[config.mk]
export PLATFORM = asap7
export DESIGN_NAME = cfg_loader
export DESIGN_NICKNAME = d
export VERILOG_FILES = /design/src/rtl/cfg_pkg.sv /design/src/rtl/crc8_serial.sv /design/src/rtl/cfg_loader.sv
export SDC_FILE = /design/constraint.sdc
export NUM_CORES = 1
export LEC_CHECK = 0
export BUFFER_PORTS_ARGS = -buffer_cell BUFx2_ASAP7_75t_R
export CORE_MARGIN = 3
export CORE_UTILIZATION = 54
export CORNER = BC
export DETAILED_ROUTE_END_ITERATION = 8
export PLACE_DENSITY = 0.78
export SKIP_CTS_REPAIR_TIMING = 1
export SLEW_MARGIN = 20
export SYNTH_ARGS = -nofsm -noshare
export SYNTH_HDL_FRONTEND = slang
export SYNTH_SLANG_ARGS = --single-unit
export TNS_END_PERCENT = 30
[constraint.sdc]
# times in ps, capacitances in fF
create_clock -name clb_clk -period 380 [get_ports clb_clk]
set_clock_uncertainty 15 [all_clocks]
set_input_delay 57 -clock clb_clk [delete_from_list [all_inputs] [get_ports clb_clk]]
set_output_delay 57 -clock clb_clk [all_outputs]
set_load 2 [all_outputs]
[src/rtl/cfg_pkg.sv]
// Shared constants and state type for the per-tile configuration loader.
package cfg_pkg;
    localparam int             PROG_W    = 69;
    localparam int             CRC_W     = 8;
    localparam logic [7:0]     CRC_POLY  = 8'h07;
    localparam int             FRAME_LEN = PROG_W + CRC_W;

    localparam int LUT_LSB = 52;
    localparam int SB_LSB  = 20;
    localparam int SEL_LSB = 8;
    localparam int IO_LSB  = 0;

    typedef enum logic [1:0] {
        IDLE,
        SHIFT,
        CHECK
    } cfg_state_t;
endpackage

[src/rtl/crc8_serial.sv]
// Bit-serial CRC register, MSB-first, zero init, no reflection or final XOR.
module crc8_serial #(
    parameter int             W    = 8,
    parameter logic [W-1:0]   POLY = 8'h07
) (
    input  logic         clk,
    input  logic         rst,
    input  logic         clr,
    input  logic         en,
    input  logic         bit_in,
    output logic [W-1:0] crc
);
    logic fb;

    assign fb = crc[W-1] ^ bit_in;

    always_ff @(posedge clk or posedge rst) begin
        if (rst)
            crc <= '0;
        else if (clr)
            crc <= '0;
        else if (en)
            crc <= {crc[W-2:0], 1'b0} ^ (fb ? POLY : '0);
    end
endmodule

[src/rtl/cfg_loader.sv]
// Serial configuration loader: shifts a CRC-protected frame into a shadow
// register and commits it to prog only when the received CRC matches.
//
// state | meaning
// IDLE  | waiting for cfg_start, link not ready
// SHIFT | accepting data bits then CRC bits
// CHECK | one-cycle commit / discard decision
module cfg_loader
    import cfg_pkg::*;
#(
    parameter int                 PROG_W   = cfg_pkg::PROG_W,
    parameter int                 CRC_W    = cfg_pkg::CRC_W,
    parameter logic [CRC_W-1:0]   CRC_POLY = cfg_pkg::CRC_POLY
) (
    input  logic              clb_clk,
    input  logic              clb_rst,
    input  logic              cfg_start,
    input  logic              cfg_valid,
    input  logic              cfg_data,
    output logic              cfg_ready,
    output logic              busy,
    output logic              cfg_done,
    output logic              cfg_err,
    output logic [PROG_W-1:0] prog
);
    localparam logic [6:0] DATA_N     = 7'(PROG_W);
    localparam logic [6:0] FRAME_LAST = 7'(PROG_W + CRC_W - 1);

    cfg_state_t         state;
    logic [6:0]         cnt;
    logic [PROG_W-1:0]  shadow;
    logic [CRC_W-1:0]   rx_crc;
    logic [CRC_W-1:0]   run_crc;
    logic               crc_clr;
    logic               crc_en;

    // A start pulse during CHECK must not disturb the pending compare.
    assign crc_clr = cfg_start && (state != CHECK);
    assign crc_en  = (state == SHIFT) && cfg_valid && !cfg_start && (cnt < DATA_N);

    assign cfg_ready = (state == SHIFT);
    assign busy      = (state != IDLE);

    crc8_serial #(
        .W    (CRC_W),
        .POLY (CRC_POLY)
    ) u_crc (
        .clk    (clb_clk),
        .rst    (clb_rst),
        .clr    (crc_clr),
        .en     (crc_en),
        .bit_in (cfg_data),
        .crc    (run_crc)
    );

    always_ff @(posedge clb_clk or posedge clb_rst) begin
        if (clb_rst) begin
            state    <= IDLE;
            cnt      <= '0;
            shadow   <= '0;
            rx_crc   <= '0;
            prog     <= '0;
            cfg_done <= 1'b0;
            cfg_err  <= 1'b0;
        end else begin
            cfg_done <= 1'b0;
            cfg_err  <= 1'b0;
            case (state)
                IDLE: begin
                    if (cfg_start) begin
                        state  <= SHIFT;
                        cnt    <= '0;
                        shadow <= '0;
                        rx_crc <= '0;
                    end
                end
                SHIFT: begin
                    if (cfg_start) begin
                        cnt    <= '0;
                        shadow <= '0;
                        rx_crc <= '0;
                    end else if (cfg_valid) begin
                        if (cnt < DATA_N)
                            shadow <= {shadow[PROG_W-2:0], cfg_data};
                        else
                            rx_crc <= {rx_crc[CRC_W-2:0], cfg_data};
                        cnt <= cnt + 7'd1;
                        if (cnt == FRAME_LAST)
                            state <= CHECK;
                    end
                end
                CHECK: begin
                    if (run_crc == rx_crc) begin
                        prog     <= shadow;
                        cfg_done <= 1'b1;
                    end else begin
                        cfg_err  <= 1'b1;
                    end
                    state <= IDLE;
                end
                default: state <= IDLE;
            endcase
        end
    end
endmodule

==> results of run 1 <==
## cell usage after synthesis (7+ instances only)
cell type / n / area, um^2
OAI21x1: 9 / 1.050
BUFx6f: 7 / 1.021
NAND2x1: 74 / 6.474
XOR2x2: 11 / 1.764
INVx1: 81 / 3.543
BUFx2: 7 / 0.5103
BUFx3: 8 / 0.6998
OAI22x1: 77 / 11.23
DFFASRHQNx1: 165 / 62.55
OR3x1: 13 / 1.137
AND3x1: 7 / 0.6124
OA21x2: 71 / 7.246
## sequential cells by signal (all words and copies together) (netlist names)
name and cells:
cfg_err 1, prog 69, cfg_done 1, shadow 69, rx_crc 8, cnt 7, u_crc.crc 8, state 2
## metal layers
metal,global-route usage,wire (um),vias up,share of wire
M7,0,0,-,0
M6,0,0,0,0
M5,0.01377,48,0,0.026
M4,0.01803,156,64,0.086
M3,0.1108,935,396,0.52
M2,0.1292,673,3561,0.37
M1,-,-,2202,-
## kinds of logic (layout without fill, tap and decap cells)
group	after synthesis	after routing
AND/OR/NAND/NOR	109	109
AO/OA/AOI/OAI	166	166
buffers and inverters	116	204
XOR/XNOR	15	15
flip-flops	165	165
other	1	165
## worst max-delay path: stages, from the launching register on
cell         delay (ps)
DFFASRHQNx1          61
INVx2                19
NAND2x1              21
NOR3x2               52
BUFx6f               42
NAND2x1              16
OA21x2               17
## area by class of cell
cell class | instances | area (um^2) | area share
sequential | 165 | 62.55 | 0.5159
multi-input combinational | 290 | 32.81 | 0.2706
tie | 165 | 7.217 | 0.05953
timing repair buffer | 90 | 7.028 | 0.05797
clock buffer | 23 | 4.287 | 0.03536
inverter | 82 | 3.630 | 0.02995
tap | 100 | 2.916 | 0.02405
clock inverter | 9 | 0.8019 | 0.006615
## worst max path at each step
stage                                         from                     end  slack, ps
after floorplan                            clb_rst      cfg_done$_DFF_PP0_        158
after detailed placement  u_crc.crc[5]$_DFFE_PP0P_     prog[5]$_DFFE_PP0P_        112
final                         state[1]$_DFFE_PP0P_     prog[6]$_DFFE_PP0P_        101
after CTS                    rx_crc[0]$_DFFE_PP0P_     prog[6]$_DFFE_PP0P_        110
after global placement                   cfg_start  shadow[22]$_DFFE_PP0P_        116
after global routing          state[1]$_DFFE_PP0P_     prog[4]$_DFFE_PP0P_         97
## power breakdown
part / total (W) / internal (W) / switching, W
clock network: 0.000578 / 0.000325 / 0.000253
logic: 0.0000824 / 0.0000187 / 0.0000637
registers: 0.000368 / 0.000362 / 0.00000559
## stage by stage
| step | instance area (um^2) | utilization | setup slack [ps] | hold WS [ps] |
|---|---|---|---|---|
| CTS | 121.2 | 0.6518 | 110.0 | -0.9628 |
| global placement | 116.1 | 0.6244 | 115.6 | 25.58 |
| detailed placement | 116.1 | 0.6244 | 112.3 | 25.73 |
| global route | 121.2 | 0.6522 | 96.58 | 3.642 |
| floorplan | 110.6 | - | 157.9 | 23.97 |
| finish | 121.2 | 0.6522 | 100.6 | 8.210 |
==> impl_metrics.csv, run 1 <==
group,metric,value,unit
status,status,"finished clean",
setup_path,start_kind,"register",
pwr,vdd_drop_max,3.362,mV
finish,fin_cells,924,
finish,n_fill_cell,878,
placement,dp_hpwl,1290,um
drt,vias_per_cell,6.735,
pwr,leakagePower,55.47,nW
finish,antenna_cells,0,
finish,syn2layout_area_growth,17.21,%
setup_path,critPathArrivalTime,311,ps
sta,slew_violations,0,
setup_path,path_class,"reg -> reg",
sta,fin_crit_sh,0.7354,
global_routing,grt_pass1_vias,5497,
drt,drc,0,
placement,place_inst,891,
drt,antenna_left,0,
sta,final.setup.tns,0,ps
setup_path,rrSetupSlack,101,ps
synth,synthDistinctLibCells,30,
drt,wl,1814,um
synth,ys.flop_type,"DFFASRHQNx1",
global_routing,grt.total_usage,0.05575,
placement,finalWeightedCongestion,0.5208,
die,num_rows,50,
sta,period_minus_slack,279.4,ps
worst_hold_path,worstHoldEndpoint,"state[0]$_DFFE_PP0P_",
synth,synth_cells,572,
setup_path,r2r_end,"prog[6]$_DFFE_PP0P_",
die,core_area,185.9,um^2
setup_path,r2r_start,"state[1]$_DFFE_PP0P_",
worst_hold_path,worstHoldPathCells,3,
clocking,ctsRootBufferMaster,"BUFx4",
worst_hold_path,min-delay-start,"cfg_start",
synth,synth_warnings,1,
sta,hold_violations,0,
clocking,cts_max_path_buffers,2,
sta,maxSlewHeadroom,0.4719,
die,num_io_pins,78,
drt,num_vias,6223,
clocking,clock_latency,62,ps
clocking,htree_levels,4,
setup_path,r2r_cells,6,
pwr,powerDensity,8486,nW/um^2
global_routing,overflow,0,
synth,synthesis.area,103.4,um^2
die,dieHeight,19.84,um
worst_hold_path,holdCritPathClass,"in -> reg",
sta,fmax,3579,MHz
die,die_area,393.6,um^2
finish,drive_above_1_share,0.2706,
placement,io_buffers,77,
global_routing,grt_max_degree,72,
synth,synth_comb_area_leader,"compound AO/OA/AOI/OAI gates",
drt,drtIter0Drc,183,
pwr,fin_total_pwr,0.001029,W
synth,async_flop_share,1.000,
die,die_w,19.84,um
synth,synth_xor_area_frac,0.02326,
global_routing,grt_pass1_wl,2883,um
sta,worst_pin_slew,169.0,ps
clocking,cts.sinks,165,
clocking,clkSlewWorstSetupHoldPaths,13,ps
setup_path,worst_ep_required_time,412,ps
clocking,cts_tree,"done",
setup_path,crit_path_end_kind,"register",
finish,mostFrequentLayoutCells,"DFFASRHQNx1 (165), TIEHIx1 (165), BUFx2 (81), INVx1 (80), OAI22x1 (77)",
synth,ys_ff_latch,165,
die,start_util,0.5564,
sta,rsz0062_at_grt,"false",
drt,wl_per_cell,1.963,um
drt,drt_pass1_iterations,2,
synth,yosys.area_share.simple,0.09557,
sta,setup_violations,0,
synth,ys_seq_area_frac,0.6047,
flow_run,maxCapViolations,0,
setup_path,critical_path.max_fanout,42,
synth,synth-compound-area-share,0.1976,
synth,synth_area_per_cell,0.1808,um^2
finish,nets,816,
synth,synthAdderAreaFrac,0,
clocking,cts_made_buffers,17,
Power figures use the tool's default switching activity.
==> run 2: changes to the inputs <==
- clock period: 380 -> 250 ps (I/O delays scaled with it)
==> run 2 against run 1 <==
Compared with the run above: core utilization is 0.52 points higher; routed wire length is 0.77% lower; global-route usage hardly changed; highest routed layer unchanged.
==> impl_metrics.csv, run 2 (synthesis results as in run 1) <==
group,metric,value,unit
sta,rsz0062_at_grt,"false",
pwr,powerDensity,12860,nW/um^2
drt,dr_wl_m4,148,um
clocking,cts_made_buffers,17,
global_routing,overflow,0,
drt,wl_per_cell,1.933,um
die,num_rows,50,
clocking,clkSlewWorstSetupHoldPaths,11,ps
global_routing,grt_max_degree,51,
sta,worst_slack,9.810,ps
setup_path,crit_end,"prog[53]$_DFFE_PP0P_",
drt,antenna_left,0,
placement,preCtsSetupSlack,25.54,ps
drt,drt-m2-wl,681,um
worst_hold_path,holdCritPathClass,"in -> async",
clocking,cts.sinks,165,
clocking,cts_tree,"done",
flow_run,maxCapViolations,0,
drt,wl_m3,923,um
global_routing,grt_pass1_vias,5457,
clocking,cts_max_path_buffers,2,
finish,nets,825,
die,start_util,0.5564,
die,die_area,393.6,um^2
sta,fin_crit_sh,0.9608,
placement,dp_hpwl,1292,um
setup_path,r2r_cells,6,
sta,fmax,4163,MHz
setup_path,r2r_start,"rx_crc[0]$_DFFE_PP0P_",
finish,top_regs,"prog (69), shadow (69)",
setup_path,r2r_end,"prog[53]$_DFFE_PP0P_",
sta,period_minus_slack,240.2,ps
drt,vias_per_cell,6.554,
global_routing,grt_pass1_wl,2892,um
clocking,ctsRootBufferMaster,"BUFx4",
setup_path,worst_ep_required_time,282,ps
finish,syn2layout_area_growth,18.14,%
sta,final.setup.tns,0,ps
die,num_io_pins,78,
finish,mostFrequentLayoutCells,"DFFASRHQNx1 (165), TIEHIx1 (165), BUFx2 (84), INVx1 (80), OAI22x1 (77)",
setup_path,startpoint,"rx_crc[0]$_DFFE_PP0P_",
finish,antenna_cells,0,
clocking,htree_levels,4,
die,dieHeight,19.84,um
die,die_w,19.84,um
pwr,leakagePower,56.50,nW
setup_path,critical_path.max_fanout,50,
placement,finalWeightedCongestion,0.5547,
finish,n_fill_cell,930,
die,core_area,185.9,um^2
drt,drt_pass1_iterations,4,
drt,wl,1800,um
drt,drc,0,
drt,drtIter0Drc,168,
setup_path,crit_path_end_kind,"register",
sta,setup_violations,0,
finish,drive_above_1_share,0.2768,
setup_path,path_class,"reg -> reg",
placement,io_buffers,77,
drt,num_vias,6102,
setup_path,rrSetupSlack,10,ps
global_routing,grt.total_usage,0.05598,
setup_path,start_kind,"register",
sta,maxSlewHeadroom,0.6438,
sta,hold_violations,0,
pwr,vdd_drop_max,5.780,mV
setup_path,critPathArrivalTime,272,ps
sta,slew_violations,0,
status,status,"finished clean",
sta,worst_pin_slew,114.0,ps
clocking,clock_latency,62,ps
==> run 2: final cells by class <==
class | instances | area [um^2] | share of cell area
Timing Repair Buffer | 99 | 7.975 | 0.06527
Tie cell | 165 | 7.217 | 0.05906
Clock inverter | 6 | 0.4957 | 0.004057
Tap cell | 100 | 2.916 | 0.02386
Sequential cell | 165 | 62.55 | 0.5119
Multi-Input combinational cell | 290 | 32.81 | 0.2685
Clock buffer | 24 | 4.607 | 0.03770
Inverter | 82 | 3.630 | 0.02971
==> run 2: metal layers <==
metal	vias to the layer above	GRT usage	part of all wire
M1	2219	-	-
M4	65	0.01684	0.082
M7	-	0	0
M6	0	0	0
M2	3490	0.1301	0.38
M3	328	0.1124	0.51
M5	0	0.01316	0.026
==> run 2: through the flow <==
stage / power [W] / utilization / instances / cell area [um^2] / hold slack (ps)
finish: 0.001572 / 0.6573 / 931 / 122.2 / 0.8359
detailed placement: 0.0007010 / 0.6275 / 895 / 116.7 / 26.63
global placement: 0.0006994 / 0.6275 / 895 / 116.7 / 25.43
global route: 0.001621 / 0.6573 / 931 / 122.2 / 0.3242
floorplan: 0.0006888 / - / 736 / 110.6 / 23.97
CTS: 0.001578 / 0.6550 / 925 / 121.8 / -21.50
==> run 2: worst max-delay path, cell delays in order (launching register included) <==
cell and delay, ps:
DFFASRHQNx1 53, XOR2x2 30, OR4x1 19, NOR3x2 20, BUFx6f 24, NAND2x1 20
OA21x2 18
==> run 2: power by group <==
part	internal [W]	switching, W	total [W]
clock network	0.000520	0.000361	0.000881
registers	0.000551	0.00000762	0.000559
logic	0.0000330	0.0000992	0.000132
total	0.00110	0.000467	0.00157
==> run 2: how the worst min path moves through the flow <==
| stage | startpoint | end | slack, ps |
|---|---|---|---|
| floorplan | shadow[68]$_DFFE_PP0P_ | shadow[68]$_DFFE_PP0P_ | 24 |
| global placement | shadow[68]$_DFFE_PP0P_ | shadow[68]$_DFFE_PP0P_ | 25 |
| detailed placement | u_crc.crc[5]$_DFFE_PP0P_ | u_crc.crc[6]$_DFFE_PP0P_ | 27 |
| CTS | clb_rst | prog[12]$_DFFE_PP0P_ | -21 |
| global route | cfg_start | state[0]$_DFFE_PP0P_ | 0.3 |
| finish | clb_rst | prog[11]$_DFFE_PP0P_ | 0.8 |
==> run 3: changes to the inputs <==
- ABC_AREA: default -> 1
- CORE_UTILIZATION: 54 -> 55
- PLACE_DENSITY: 0.78 -> 0.79
==> run 3 against run 2 <==
Compared with the run above: area after synthesis rose by 22%; die area rose by 13%; clock power rose by 1%; register-to-register slack got worse by 2 ps; sequential power rose by 2%; highest routed layer unchanged.
==> impl_metrics.csv, run 3 <==
group,metric,value,unit
status,status,"finished clean",
placement,io_buffers,77,
drt,drc,0,
die,num_io_pins,78,
pwr,fin_total_pwr,0.001796,W
clocking,htree_levels,4,
die,die_area,445.9,um^2
finish,regArea,62.55,um^2
finish,mostFrequentLayoutCells,"NAND2x1 (166), DFFASRHQNx1 (165), TIEHIx1 (165), INVx1 (158), OAI21x1 (157)",
sta,setup_violations,0,
sta,final.setup.tns,0,ps
sta,period_minus_slack,242.3,ps
worst_hold_path,holdCritPathClass,"in -> async",
finish,nets,1093,
finish,stdcell_area,147.2,um^2
drt,num_vias,7608,
pwr,leakagePower,68.73,nW
sta,fin_crit_sh,0.9691,
finish,mostFrequentLayoutCell,"NAND2x1",
finish,top_regs,"prog (69), shadow (69)",
global_routing,grt_max_degree,46,
synth,yosysTopAreaCell,"DFFASRHQNx1",
sta,maxSlewHeadroom,0.6084,
drt,drt_pass1_iterations,3,
die,num_rows,55,
drt,wl,2158,um
setup_path,critPathArrivalTime,274,ps
clocking,cts_made_buffers,17,
synth,ys_ff_latch,165,
setup_path,path_class,"reg -> reg",
synth,yosysMostFrequentCell,"NAND2x1",
global_routing,grt.total_usage,0.05905,
sta,fmax,4127,MHz
synth,synth.area.top_cells,"DFFASRHQNx1 (50%), OAI21x1 (15%), NAND2x1 (12%)",
clocking,ctsRootBufferMaster,"BUFx4",
setup_path,start_kind,"register",
placement,placed_area,141.3,um^2
synth,synth_top_cell_area_share,0.4977,
finish,multiInputGateArea,52.11,um^2
placement,dp_hpwl,1582,um
synth,ys_seq_area_frac,0.4977,
finish,drive_above_1_share,0.1626,
sta,worst_pin_slew,125.3,ps
die,die_w,21.12,um
clocking,cts.sinks,165,
synth,synth_cells,838,
synth,ys.flop_type,"DFFASRHQNx1",
placement,finalWeightedCongestion,0.5359,
finish,syn2layout_area_growth,17.13,%
drt,antenna_left,0,
synth,synth_warnings,1,
clocking,clock_latency,63,ps
sta,hold_violations,0,
global_routing,grt_pass1_wl,3526,um
drt,vias_per_cell,6.282,
die,dieHeight,21.12,um
die,core_area,223.7,um^2
finish,antenna_cells,0,
setup_path,crit_path_end_kind,"register",
synth,synth_area_per_cell,0.1500,um^2
pwr,powerDensity,12200,nW/um^2
clocking,cts_max_path_buffers,2,
synth,synth_commonest_cells,"NAND2x1 (167), DFFASRHQNx1 (165), INVx1 (160)",
sta,rsz0062_at_grt,"false",
drt,drtIter0Drc,167,
clocking,clkSlewWorstSetupHoldPaths,12,ps
setup_path,rrSetupSlack,8,ps
global_routing,grt_pass1_vias,6860,
sta,slew_violations,0,
setup_path,r2r_end,"prog[34]$_DFFE_PP0P_",
setup_path,r2r_cells,8,
drt,wl_per_cell,1.782,um
pwr,vdd_drop_max,5.217,mV
setup_path,worst_ep_required_time,282,ps
finish,n_fill_cell,1164,
die,start_util,0.5617,
setup_path,critical_path.max_fanout,44,
synth,synthesis.area,125.7,um^2
flow_run,maxCapViolations,0,
global_routing,overflow,0,
synth,async_flop_share,1.000,
clocking,cts_tree,"done",
synth,synthDistinctLibCells,25,
setup_path,r2r_start,"u_crc.crc[7]$_DFFE_PP0P_",
## run 3: cell count changes in the layout (fill, tap and decap cells not counted), sizes merged, moves of 69 or more
cell	delta
INV	+86
OAI22	-76
OAI21	+148
NAND3	+70
NAND2	+93
OA21	-69
## run 3: cell families after synthesis
logic type	count (synthesis)	share of synthesized area
xor+xnor	18	0.02297
simple gates	278	0.2350
flops	165	0.4977
other cells	1	0.0003480
compound gates	168	0.1552
buf+inv	208	0.08875
## run 3: worst max path at each step
stage	start	endpoint	slack, ps	cells past startpoint
finish	u_crc.crc[7]$_DFFE_PP0P_	prog[34]$_DFFE_PP0P_	8	8
floorplan	state[1]$_DFFE_PP0P_	shadow[0]$_DFFE_PP0P_	28	9
global placement	state[1]$_DFFE_PP0P_	rx_crc[5]$_DFFE_PP0P_	25	7
CTS	state[1]$_DFFE_PP0P_	rx_crc[4]$_DFFE_PP0P_	18	7
detailed placement	state[1]$_DFFE_PP0P_	rx_crc[4]$_DFFE_PP0P_	20	7
global route	state[1]$_DFFE_PP0P_	rx_crc[5]$_DFFE_PP0P_	6	7
## run 3: stage by stage
| step | instances | hold slack (ps) | utilization | worst slack, ps |
|---|---|---|---|---|
| final | 1211 | 2.289 | 0.6580 | 7.717 |
| after global routing | 1211 | 1.701 | 0.6580 | 5.608 |
| after global placement | 1171 | 22.72 | 0.6315 | 24.72 |
| after detailed placement | 1171 | 23.05 | 0.6315 | 20.46 |
| after floorplan | 1002 | 21.93 | - | 28.20 |
| after CTS | 1203 | -21.78 | 0.6554 | 17.77 |
## run 3: final cells by class
cell class                 instances  area share
sequential                       165      0.4249
multi-input combinational        464      0.3540
timing repair buffer             112     0.06487
inverter                         163     0.04922
tie                              165     0.04902
clock buffer                      20     0.02724
tap                              110     0.02179
clock inverter                    12    0.009013
## run 3: per-layer routing
| layer | GRT usage | vias up | wire length (um) |
|---|---|---|---|
| M1 | - | 2905 | - |
| M2 | 0.1343 | 4298 | 815 |
| M3 | 0.1180 | 339 | 1100 |
| M4 | 0.02050 | 66 | 188 |
| M5 | 0.01450 | 0 | 54 |
| M6 | 0 | 0 | 0 |
| M7 | 0 | - | 0 |
## run 3: power by group
group,leakage (nW),internal [W],switching (W)
Sequential,16.5,0.000556,0.0000118
Combinational,47.6,0.0000708,0.000268
Clock,4.67,0.000480,0.000409
## run 3: critical path, stage by stage, from the launching register on
cell,delay [ps]
DFFASRHQNx1,52
XOR2x2,31
INVx1,7
NAND2x1,10
NOR2x1,12
NAND2x2,12
BUFx6f,22
OAI21x1,16
NAND2x1,13
